**config.mk**
```make
export PLATFORM = ihp-sg13g2
export DESIGN_NAME = mem_stage
export DESIGN_NICKNAME = d
export VERILOG_FILES = /design/src/rtl/mem_stage.sv
export SDC_FILE = /design/constraint.sdc
export NUM_CORES = 1
export LEC_CHECK = 0
export ABC_AREA = 1
export BUFFER_PORTS_ARGS = -buffer_cell sg13g2_buf_4
export CELL_PAD_IN_SITES_DETAIL_PLACEMENT = 0
export CELL_PAD_IN_SITES_GLOBAL_PLACEMENT = 2
export CORE_ASPECT_RATIO = 1.5
export CORE_MARGIN = 20
export CORE_UTILIZATION = 22
export CTS_BUF_LIST = sg13g2_buf_4
export DETAILED_ROUTE_END_ITERATION = 10
export PLACE_DENSITY = 0.95
export SLEW_MARGIN = 10
export SYNTH_ARGS = -nofsm -noshare
export SYNTH_HDL_FRONTEND = slang
export SYNTH_SLANG_ARGS = --single-unit
```
**constraint.sdc**
```tcl
create_clock -name clk -period 3.3 [get_ports clk]
set_clock_uncertainty 0.1 [all_clocks]
set_input_delay 0.66 -clock clk [delete_from_list [all_inputs] [get_ports clk]]
set_output_delay 0.66 -clock clk [all_outputs]
set_load 0.02 [all_outputs]
```
**src/rtl/mem_stage.sv**
```systemverilog
// mem_stage: MEM stage of the 5-stage RV32I pipeline, between ex_mem and mem_wb.
//   Non-memory ops pass through with zero added latency. Loads and stores
//   hold a level request to the memory controller and stall the pipeline
//   until the access completes. Load data is sign- or zero-extended here.
//
// Ports:
//   clk, rst          system clock, synchronous active-high reset
//   rdy               global ready; low freezes all state
//   ex_*              instruction fields from ex_mem (held stable while stalled)
//   mem_rd_*          writeback fields to mem_wb
//   mem_stall         pipeline hold while an access is outstanding
//   mc_req/we/addr/len/wdata   request to the memory controller
//   mc_done, mc_rdata          completion pulse and right-aligned read data
//
// state | meaning
// IDLE  | evaluate incoming op; pass through or issue a request
// BUSY  | request outstanding, waiting for mc_done
// DONE  | access complete; hand result to mem_wb, then return to IDLE
module mem_stage #(
  parameter int ADDR_W = 32,
  parameter int DATA_W = 32
) (
  input  logic              clk,
  input  logic              rst,
  input  logic              rdy,
  input  logic [DATA_W-1:0] ex_rd_data,
  input  logic [4:0]        ex_rd_addr,
  input  logic              ex_rd_enable,
  input  logic [3:0]        ex_mem_op,
  input  logic [ADDR_W-1:0] ex_mem_addr,
  input  logic [DATA_W-1:0] ex_mem_wdata,
  output logic [DATA_W-1:0] mem_rd_data,
  output logic [4:0]        mem_rd_addr,
  output logic              mem_rd_enable,
  output logic              mem_stall,
  output logic              mc_req,
  output logic              mc_we,
  output logic [ADDR_W-1:0] mc_addr,
  output logic [1:0]        mc_len,
  output logic [DATA_W-1:0] mc_wdata,
  input  logic              mc_done,
  input  logic [DATA_W-1:0] mc_rdata
);

  localparam logic [3:0] OP_LB  = 4'd1;
  localparam logic [3:0] OP_LH  = 4'd2;
  localparam logic [3:0] OP_LW  = 4'd3;
  localparam logic [3:0] OP_LBU = 4'd4;
  localparam logic [3:0] OP_LHU = 4'd5;
  localparam logic [3:0] OP_SB  = 4'd6;
  localparam logic [3:0] OP_SH  = 4'd7;
  localparam logic [3:0] OP_SW  = 4'd8;

  typedef enum logic [1:0] {
    IDLE = 2'd0,
    BUSY = 2'd1,
    DONE = 2'd2
  } state_t;

  state_t            r_state;
  logic [DATA_W-1:0] r_result;

  logic              w_is_load;
  logic              w_is_store;
  logic              w_is_mem;
  logic [1:0]        w_len;
  logic [DATA_W-1:0] w_wdata;
  logic [DATA_W-1:0] w_load_val;
  logic              w_req;

  // Op decode; unused codes 9-15 fall into the NONE default.
  always_comb begin
    w_is_load  = 1'b0;
    w_is_store = 1'b0;
    w_len      = 2'd0;
    w_load_val = '0;
    case (ex_mem_op)
      OP_LB:  begin w_is_load = 1'b1;  w_len = 2'd0;
                    w_load_val = {{(DATA_W-8){mc_rdata[7]}}, mc_rdata[7:0]}; end
      OP_LBU: begin w_is_load = 1'b1;  w_len = 2'd0;
                    w_load_val = {{(DATA_W-8){1'b0}}, mc_rdata[7:0]}; end
      OP_LH:  begin w_is_load = 1'b1;  w_len = 2'd1;
                    w_load_val = {{(DATA_W-16){mc_rdata[15]}}, mc_rdata[15:0]}; end
      OP_LHU: begin w_is_load = 1'b1;  w_len = 2'd1;
                    w_load_val = {{(DATA_W-16){1'b0}}, mc_rdata[15:0]}; end
      OP_LW:  begin w_is_load = 1'b1;  w_len = 2'd3;
                    w_load_val = mc_rdata; end
      OP_SB:  begin w_is_store = 1'b1; w_len = 2'd0; end
      OP_SH:  begin w_is_store = 1'b1; w_len = 2'd1; end
      OP_SW:  begin w_is_store = 1'b1; w_len = 2'd3; end
      default: ;
    endcase
  end

  assign w_is_mem = w_is_load | w_is_store;

  always_comb begin
    case (w_len)
      2'd0:    w_wdata = {{(DATA_W-8){1'b0}}, ex_mem_wdata[7:0]};
      2'd1:    w_wdata = {{(DATA_W-16){1'b0}}, ex_mem_wdata[15:0]};
      default: w_wdata = ex_mem_wdata;
    endcase
  end

  always_ff @(posedge clk) begin
    if (rst) begin
      r_state  <= IDLE;
      r_result <= '0;
    end else if (rdy) begin
      case (r_state)
        IDLE: if (w_is_mem) r_state <= BUSY;
        BUSY: if (mc_done) begin
          r_result <= w_load_val;  // stores decode to 0
          r_state  <= DONE;
        end
        DONE:    r_state <= IDLE;
        default: r_state <= IDLE;
      endcase
    end
  end

  // Request is raised in the arrival cycle so the access starts without
  // waiting a cycle for the FSM to reach BUSY.
  assign w_req = ((r_state == IDLE) && w_is_mem) || (r_state == BUSY);

  assign mc_req    = w_req;
  assign mem_stall = w_req;
  assign mc_we     = w_is_store;
  assign mc_addr   = ex_mem_addr;
  assign mc_len    = w_len;
  assign mc_wdata  = w_wdata;

  assign mem_rd_addr = ex_rd_addr;

  always_comb begin
    mem_rd_data   = ex_rd_data;
    mem_rd_enable = ex_rd_enable & ~w_req;
    if (r_state == DONE) begin
      mem_rd_enable = ex_rd_enable & w_is_load;
      if (w_is_load) mem_rd_data = r_result;
    end
  end

endmodule

```
Word level (Yosys, flattened, before mapping)
Cells that the tools add are included.
- register bits after elaboration: 34
- logic and storage cells: 40
- eq/ne operators: 13
- multiplexer cells: 11
- bitwise gates (word level): 4
- reduce and logical (&&, ||, !) cells: 10
- operator list (operator ; number):
    32-bit case mux with 5 select lines ; 1
    32-bit two-way mux ; 2
    32-bit case mux with 2 select lines ; 1
    4-bit by 3-bit equality test with 1-bit output, second input constant ; 4
    4-bit by 2-bit equality test with 1-bit output, second input constant ; 2
    2-bit case mux with 2 select lines ; 2
    3-bit AND reduction ; 2
    3-bit OR reduction ; 2
    5-bit OR reduction ; 1
    2-bit by 1-bit equality test with 1-bit output, second input constant ; 2
    4-bit by 1-bit equality test with 1-bit output, second input constant ; 1
    4-bit equality test, second input constant ; 1
    2-bit zero test ; 2
    2-bit two-way mux ; 2
    2-bit inequality test, second input constant ; 2
    1-bit two-way mux ; 3
    1-bit bitwise AND ; 2
    2-bit equality test, second input constant ; 1
    2-bit OR reduction ; 1
    1-bit logical AND ; 1
    1-bit logical OR ; 1
    1-bit inverter ; 1
    1-bit OR ; 1

Depth between registers and ports, before layout
Gate-level depths: netlist (run 1).
- word-level depth: 9
- mapped depth: 8

Worst setup path before layout (run 1)
OpenSTA, ideal clock, no wires.
- path kind: in2out
- start point: input ex_mem_op[2]
- end point: output mc_wdata[21]
- arrival: 1.448 ns
- required time: 2.540 ns
- setup slack: 1.092 ns
- stages: 6
- path through: nor2_1 -> nand3_1 -> nand2_1 -> inv_1 -> buf_1 -> nor2b_1
- longest elaborated chain between the ends: 5
- elaborated cells on any way between the ends: 11
- those cells by class: eq/ne (6); mux (2); reduce/logical (3)
- RTL lines (item ; RTL line ; source):
    from (decl) ; 29 ; input logic [3:0] ex_mem_op,
    4-bit by 3-bit equality test with 1-bit output, or another cell as far along ; 77 ; case (ex_mem_op)
    3-bit OR reduction (no line) / 2-bit OR reduction (equally long branches) ; -- ;
    2-bit case mux with 2 select lines * ; 77 ;
    named net mc_len[1] ; 39 ; output logic [1:0] mc_len,
    2-bit by 1-bit equality test with 1-bit output / 2-bit zero test (equally long branches) ; 98 ; case (w_len)
    32-bit case mux with 2 select lines * ; 98 ;
    to (decl) ; 40 ; output logic [DATA_W-1:0] mc_wdata,
Mark *: on every way through the listed nets, which the timed path passes. The rest lies on a longest branch.

Worst setup path after layout (run 1)
- start point: input ex_mem_op[1]
- end point: output mem_rd_data[8]
- longest elaborated chain between the ends: 5
- elaborated cells on any way between the ends: 9
- those cells by class: eq/ne (5); mux (3); reduce/logical (1)
- RTL lines (item ; RTL line ; source):
    4-bit by 2-bit equality test with 1-bit output, or another cell as far along ; 77 ;
    5-bit OR reduction (no line) * ; -- ;
    1-bit two-way mux * ; 77 ;
    32-bit two-way mux * ; 140 ; if (w_is_load) mem_rd_data = r_result;
    32-bit two-way mux * ; 138 ; if (r_state == DONE) begin
    to (decl) ; 32 ; output logic [DATA_W-1:0] mem_rd_data,
Mark *: on every way between the ends. The rest lies on a longest branch, timed or not.

==> flow_summary.toml, run 1 <==
[outcome]
status = "finished, final reports clean"

[drt]
wl_per_cell_um = 28.1
route.metal3.wl_um = 6290
routedLengthmetal2_um = 6820
drt_iter0_drc = 88
wl_metal4_um = 317
via_per_inst = 4.93
ant_nets = 0
via_count = 2352
dr.pass1.iters = 4
finalWirelength_um = 13400
post-route-drc-count = 0

[floorplanning]
die_area_um2 = 32200
dieHeight_um = 210
coreArea_um2 = 18800
boundaryPins = 249
rows = 44
fp.dieW_um = 153
start_util = 0.226
nWellTaps = 0

[timing]
slew_viol_final = 0
finalCritPeriodShare = 0.787
tns_ns = 0
fmax_ghz = 0.385
worst_slew_pin_slew_ns = 0.452
worst_slack_ns = 0.702
period_needed_ns = 2.60
setup_viol = 0
drv_fanout = 0
rsz0062_at_grt = "false"
hold_viol = 0
worst_slew_margin_rel = 0.820

[synthesis]
synthCells = 310
avgSynthCellArea_um2 = 13.7
synth_xor_area_frac = 0
synth_compound_area_frac = 0.154
synth_top_area_cell = "dfrbpq_1"
ys_types = 20
synth_top_area_share = 0.393
synth_comb_area_leader = "simple AND/OR/NAND/NOR gates"
synthSimpleGateAreaFrac = 0.183
yosys_warnings = 1
synth.cell_area_um2 = 4240
ys_seq_area_frac = 0.393
muxShareOfSynthArea = 0.137
ys_ff_latch = 34
synth_area_leaders = "dfrbpq_1, mux2_1, buf_1"

[cts]
h-tree-depth = 3
clkLatencyLatePin_ns = 0.23
clkTransAtPathRegs_ns = 0.04
post-cts-setup-buffers = 0
cts_sinks = 34
root_buffer = "buf_4"
cts_tree = "built"
cts_hold_buf = 0
clockBufferDepth = 2
cts_resized = 0
numCtsBuffers = 9

[worst_setup_path]
reg2reg_depth = 9
cp.arrival_ns = 1.84
regToRegStartpoint = "r_state[1]"
cp.required_ns = 2.54
path_max_fanout = 8
path_class = "input port to output pin"
crit_start = "ex_mem_op[1]"
r2r-end = "r_result[4]"
reg2reg_slack_ns = 1.46
start_kind = "input port"
end_kind = "output pin"

[pwr]
total_power_uw = 983
switching_power_uw = 190
irDropWorstVdd_mv = 3.13
p_seq_frac = 0.585
combPwrFrac = 0.204
clkPwrFrac = 0.211
power.internal_uw = 793
cellPowerDensity_nw_per_um2 = 148
p_leak_uw = 0.803
sw_frac_of_total = 0.193

[grt]
antenna_found_initial = 0
grt.total_usage = 0.0556
grt_max_degree = 9
grt_pass1_wl_um = 19200
grt_pass1_vias = 2566
grt_overflow = 0

[finish]
drive_gt1_frac = 0.367
area_delta_synth_final_pct = 56.5
final_cell_mix = "buf_4, nand2_1, a21oi_1"
utilization = 0.353
layout_commonest_cell = "buf_4"
final_cell_area_um2 = 6630
nFillCells = 1238
diodes = 0
nNetsFinal = 615

[place]
dpl.hpwl_um = 11900
place_ws_ns = 0.666
place_congestion = 0.577
placed_area_um2 = 6470
io_buffers = 158

[run]
maxCapViolations = 0

[worst_hold_path]
holdPathEnd = "r_result[29]"
hold_path_depth = 2
hp-class = "flip-flop to flip-flop"
min_from = "r_result[29]"
[worst max-delay path: stages]
cell     delay, ns
buf_4         0.07
nor2_1        0.12
inv_1         0.07
nand2_1       0.05
nand2_2       0.07
nand2_2       0.10
buf_2         0.17
buf_1         0.23
mux2_1        0.21
buf_4         0.09
[cell type report]
cell class                      count  area, um2  share of cell area
Inverter                           17       94.3              0.0142
Clock inverter                      6       32.7             0.00493
Timing Repair Buffer              179       2450               0.369
Multi-Input combinational cell    198       2010               0.303
Tie cell                           34        247              0.0372
Clock buffer                        9        131              0.0197
Sequential cell                    34       1670               0.251
[cell usage after synthesis, drive strengths merged]
cell type,n
nor2b,26
a21oi,36
inv,17
nand3,4
mux2,32
nand2,48
nor3,4
nor2,12
a21o,1
o21ai,34
tiehi,1
nand4,1
dfrbpq,34
buf,60
[cell families after synthesis]
kind of cell | after synthesis
AOI/OAI and AO/OA | 71
buffers and inverters | 77
muxes | 32
other | 1
and+or+nand+nor | 95
DFF | 34
[registers in the layout, summed over array words and instances, names as in the netlist]
signal,count
r_result,32
r_state,2
[per-stage QoR]
stage                     hold WS, ns  instances
after CTS                       0.240        477
after global routing            0.257        477
final                           0.237        477
after detailed placement        0.224        462
after global placement          0.224        462
after floorplan                 0.205        343
[how the worst max path moves through the flow]
stage	depth (start not counted)	endpoint	slack [ns]
3_3_place_gp	10	mem_rd_data[11]	0.73
5_1_grt	10	mem_rd_data[8]	0.58
2_1_floorplan	6	mc_wdata[21]	1.09
6_report	10	mem_rd_data[8]	0.70
3_5_place_dp	10	mem_rd_data[11]	0.67
4_1_cts	10	mem_rd_data[8]	0.66
[power by group through the flow]
stage | registers [uW] | logic, uW | clock network (uW)
floorplan | 580 | 106 | 0
global placement | 582 | 200 | 0
detailed placement | 582 | 203 | 0
CTS | 575 | 204 | 214
global route | 575 | 217 | 232
finish | 575 | 201 | 207
[routing by layer]
metal / global-route usage / up-vias / share of wire
Metal1: - / 1303 / -
Metal2: 0.134 / 986 / 0.51
Metal3: 0.0889 / 63 / 0.47
Metal4: 0.00519 / 0 / 0.024
Metal5: 0 / - / 0
Power figures use the tool's default switching activity.
==> inputs of run 2 (changes only) <==
CORE_UTILIZATION = 20   (was 22)
PLACE_DENSITY = 0.9   (was 0.95)
clock period = 2.4 ns   (was 3.3 ns; I/O delays follow)
==> run 2 against run 1 <==
Critical endpoint is now mc_wdata[24]. Clock power increased by 36%. Worst hold slack got worse by 0.0038 ns. Sequential cell count unchanged. Via count about the same. Count of clock-buffer cells in the layout unchanged. Global-route usage decreased by 0.44 points. Utilization decreased by 3.0 points.
==> flow_summary.toml, run 2 (synthesis results as in run 1) <==
[cts]
numCtsBuffers = 9
h-tree-depth = 3
cts_hold_buf = 0
cts_resized = 0
clkTransAtPathRegs_ns = 0.04
root_buffer = "buf_4"
cts_tree = "built"
clkLatencyLatePin_ns = 0.22
post-cts-setup-buffers = 0
cts_sinks = 34
clockBufferDepth = 2

[floorplanning]
dieHeight_um = 218
rows = 46
fp.dieW_um = 159
nWellTaps = 0
die_area_um2 = 34700
start_util = 0.206
boundaryPins = 249
coreArea_um2 = 20600

[finish]
area_delta_synth_final_pct = 57.2
regMostFlops = "r_result"
top_regs = "r_result x32, r_state x2"
largest_reg_flops = 32
drive_gt1_frac = 0.365
final_cell_mix = "buf_4, nand2_1, a21oi_1"
diodes = 0
nNetsFinal = 617
layout_commonest_cell = "buf_4"

[grt]
grt_pass1_vias = 2503
grt_overflow = 0
antenna_found_initial = 0
grt_max_degree = 9
grt_pass1_wl_um = 19200
grt.total_usage = 0.0512

[drt]
wl_per_cell_um = 27.6
via_count = 2353
via_per_inst = 4.91
ant_nets = 0
post-route-drc-count = 0
finalWirelength_um = 13200
drt_iter0_drc = 43
dr.pass1.iters = 4

[timing]
rsz0062_at_grt = "false"
fmax_ghz = 0.471
setup_viol = 0
finalCritPeriodShare = 0.886
hold_viol = 0
slew_viol_final = 0
drv_fanout = 0
tns_ns = 0
worst_slew_pin_slew_ns = 0.444
period_needed_ns = 2.13
worst_slew_margin_rel = 0.823

[pwr]
power.internal_uw = 1090
combPwrFrac = 0.205
total_power_uw = 1350
p_leak_uw = 0.916
sw_frac_of_total = 0.191
switching_power_uw = 257
clkPwrFrac = 0.208
cellPowerDensity_nw_per_um2 = 203
p_seq_frac = 0.587
irDropWorstVdd_mv = 1.86

[worst_setup_path]
crit_slowest_cell = "nand3_1"
path_class = "input port to output pin"
slowest_delay_ns = 0.15
cp.arrival_ns = 1.55
end_kind = "output pin"
start_kind = "input port"
worstPathCellList = "buf_4, nor2_1, nand3_1, nand2_1, inv_1, buf_1, buf_1, nor2b_1, buf_4"
cp.required_ns = 1.82
path_max_fanout = 8
reg2reg_slack_ns = 0.91

[place]
place_congestion = 0.627
dpl.hpwl_um = 11600
io_buffers = 158

[worst_hold_path]
hp-class = "flip-flop to flip-flop"

[outcome]
status = "finished, final reports clean"

[run]
maxCapViolations = 0
==> run 2: per-stage QoR <==
step,setup slack [ns],instance area (um2),utilization,hold WS [ns],cells
6_report,0.275,6660,0.323,0.233,479
5_1_grt,0.188,6660,0.323,0.254,479
4_1_cts,0.280,6660,0.323,0.236,479
3_5_place_dp,0.291,6500,0.315,0.226,464
3_3_place_gp,0.279,6500,0.315,0.222,464
2_1_floorplan,0.552,4480,-,0.205,343
==> run 2: final timing paths <==
check | startpoint | end | cells after the start
max reg2reg | r_state[1] | r_result[26] | 8
max | ex_mem_op[2] | mc_wdata[24] | 9
min reg2reg | r_result[0] | r_result[0] | 2
min | r_result[0] | r_result[0] | 2
==> run 2: power groups by stage <==
stage               Combinational (uW)  Sequential, uW  Clock [uW]
finish                             277             791         281
global route                       297             791         321
CTS                                280             791         294
detailed placement                 279             800           0
global placement                   276             800           0
floorplan                          146             798           0
==> run 2: layout make-up <==
class | instances | area [um2]
Tie cell | 34 | 247
Timing Repair Buffer | 181 | 2480
Sequential cell | 34 | 1670
Inverter | 17 | 94.3
Multi-Input combinational cell | 198 | 2010
Clock buffer | 9 | 131
Fill cell | 1389 | 14000
Clock inverter | 6 | 32.7
==> run 2: worst max-delay path, delay by kind of cell <==
| kind | cells | cell delay, ns |
|---|---|---|
| buffers and inverters | 5 | 0.56 |
| AND/OR/NAND/NOR | 4 | 0.50 |
==> run 2: per-layer routing <==
| layer | wire length (um) | share of wire | track usage | vias to the layer above |
|---|---|---|---|---|
| Metal1 | - | - | - | 1303 |
| Metal2 | 6530 | 0.49 | 0.116 | 1014 |
| Metal3 | 6620 | 0.50 | 0.0903 | 36 |
| Metal4 | 83 | 0.0063 | 0.00197 | 0 |
| Metal5 | 0 | 0 | 0 | - |
==> inputs of run 3 (changes only) <==
CTS_BUF_LIST = default   (was sg13g2_buf_4)
==> run 3 against run 2 <==
Sequential share of layout area fell by 0.30 points. Cell count stayed put. Worst hold slack got worse by 0.0041 ns. Largest cell class unchanged.
==> flow_summary.toml, run 3 (synthesis results as in run 1) <==
[drt]
via_count = 2373
finalWirelength_um = 13200
wl_per_cell_um = 27.6
dr.pass1.iters = 4
ant_nets = 0
via_per_inst = 4.95
post-route-drc-count = 0
drt_iter0_drc = 47

[pwr]
irDropWorstVdd_mv = 3.44
clkPwrFrac = 0.292
p_seq_frac = 0.525
cellPowerDensity_nw_per_um2 = 224
power.internal_uw = 1230
combPwrFrac = 0.183
p_leak_uw = 0.914
switching_power_uw = 280
sw_frac_of_total = 0.185

[finish]
layout_commonest_cell = "buf_4"
largest_reg_flops = 32
regMostFlops = "r_result"
area_delta_synth_final_pct = 59.1
drive_gt1_frac = 0.365
top_regs = "r_result x32, r_state x2"
diodes = 0
nNetsFinal = 617
nFillCells = 1382
final_cell_mix = "buf_4, nand2_1, a21oi_1"

[worst_setup_path]
path_max_fanout = 8
reg2reg_slack_ns = 0.91
start_kind = "input port"
cp.required_ns = 1.82
worstPathCellList = "buf_4, nor2_1, nand3_1, nand2_1, inv_1, buf_1, buf_1, nor2b_1, buf_4"
r2r-end = "r_result[23]"
cp.arrival_ns = 1.55
crit_slowest_cell = "nand3_1"
crit_family = "buffers and inverters"
path_class = "input port to output pin"
cp_num_buf_inv = 5
reg2reg_depth = 8
slowest_delay_ns = 0.15
regToRegStartpoint = "r_state[1]"
end_kind = "output pin"

[floorplanning]
fp.dieW_um = 159
nWellTaps = 0
die_area_um2 = 34700
dieHeight_um = 218
start_util = 0.206
boundaryPins = 249
rows = 46
coreArea_um2 = 20600

[outcome]
status = "finished, final reports clean"

[timing]
hold_viol = 0
tns_ns = 0
setup_viol = 0
drv_fanout = 0
finalCritPeriodShare = 0.886
fmax_ghz = 0.471
holdWs_ns = 0.229
worst_slew_pin_slew_ns = 0.445
rsz0062_at_grt = "false"
worst_slew_margin_rel = 0.822
slew_viol_final = 0
period_needed_ns = 2.13

[cts]
cts_hold_buf = 0
cts_sinks = 34
h-tree-depth = 3
numCtsBuffers = 9
cts_resized = 0
cts_tree = "built"
root_buffer = "buf_8"
clockBufferDepth = 2
post-cts-setup-buffers = 0
clkTransAtPathRegs_ns = 0.03
clkLatencyLatePin_ns = 0.17

[grt]
grt_pass1_vias = 2497
grt_pass1_wl_um = 19200
metal2_usage = 0.116
grt_max_degree = 9
use_metal4 = 0.00197
antenna_found_initial = 0
grt_overflow = 0
metal3_usage = 0.0901
grt.total_usage = 0.0513
top_usage_layer = "Metal2"

[place]
io_buffers = 158
place_congestion = 0.627
dpl.hpwl_um = 11600

[worst_hold_path]
holdPathEnd = "r_result[0]"
hp-class = "flip-flop to flip-flop"
min_from = "r_result[0]"
hold_path_depth = 2

[run]
maxCapViolations = 0
## run 3: power by group through the flow
| stage | Clock [uW] | Sequential, uW | Combinational [uW] |
|---|---|---|---|
| after floorplan | 0 | 798 | 146 |
| after global placement | 0 | 800 | 276 |
| after detailed placement | 0 | 800 | 279 |
| after CTS | 457 | 794 | 280 |
| after global routing | 482 | 795 | 297 |
| final | 441 | 794 | 277 |
## run 3: layout make-up
type,instances,area [um2],share of cell area
Clock buffer,9,212,0.0315
Clock inverter,6,32.7,0.00485
Inverter,17,94.3,0.0140
Multi-Input combinational cell,198,2010,0.298
Sequential cell,34,1670,0.247
Tie cell,34,247,0.0366
Timing Repair Buffer,181,2480,0.368
## run 3: routing by layer
| layer | part of all wire | wire length, um |
|---|---|---|
| Metal5 | 0 | 0 |
| Metal4 | 0.0063 | 84 |
| Metal3 | 0.50 | 6630 |
| Metal2 | 0.49 | 6520 |
## run 3: worst min-delay path, cell delays in order (launching register included)
cell,delay (ns)
dfrbpq_1,0.18
o21ai_1,0.09
a21oi_1,0.03
## run 3: worst max path at each step
stage                 startpoint           end  slack (ns)  cells past startpoint
floorplan           ex_mem_op[2]  mc_wdata[21]        0.55                      6
global placement    ex_mem_op[2]  mc_wdata[25]        0.28                      9
detailed placement  ex_mem_op[2]  mc_wdata[24]        0.29                      9
CTS                 ex_mem_op[2]  mc_wdata[24]        0.28                      9
global route        ex_mem_op[2]  mc_wdata[24]        0.19                      9
finish              ex_mem_op[2]  mc_wdata[24]        0.27                      9
## run 3: per-stage QoR
stage | cells | power, uW | util | worst slack (ns) | instance area (um2)
after floorplan | 343 | 944 | - | 0.552 | 4480
after global placement | 464 | 1080 | 0.315 | 0.279 | 6500
after detailed placement | 464 | 1080 | 0.315 | 0.291 | 6500
after CTS | 479 | 1530 | 0.327 | 0.280 | 6740
after global routing | 479 | 1570 | 0.327 | 0.188 | 6740
final | 479 | 1510 | 0.327 | 0.275 | 6740
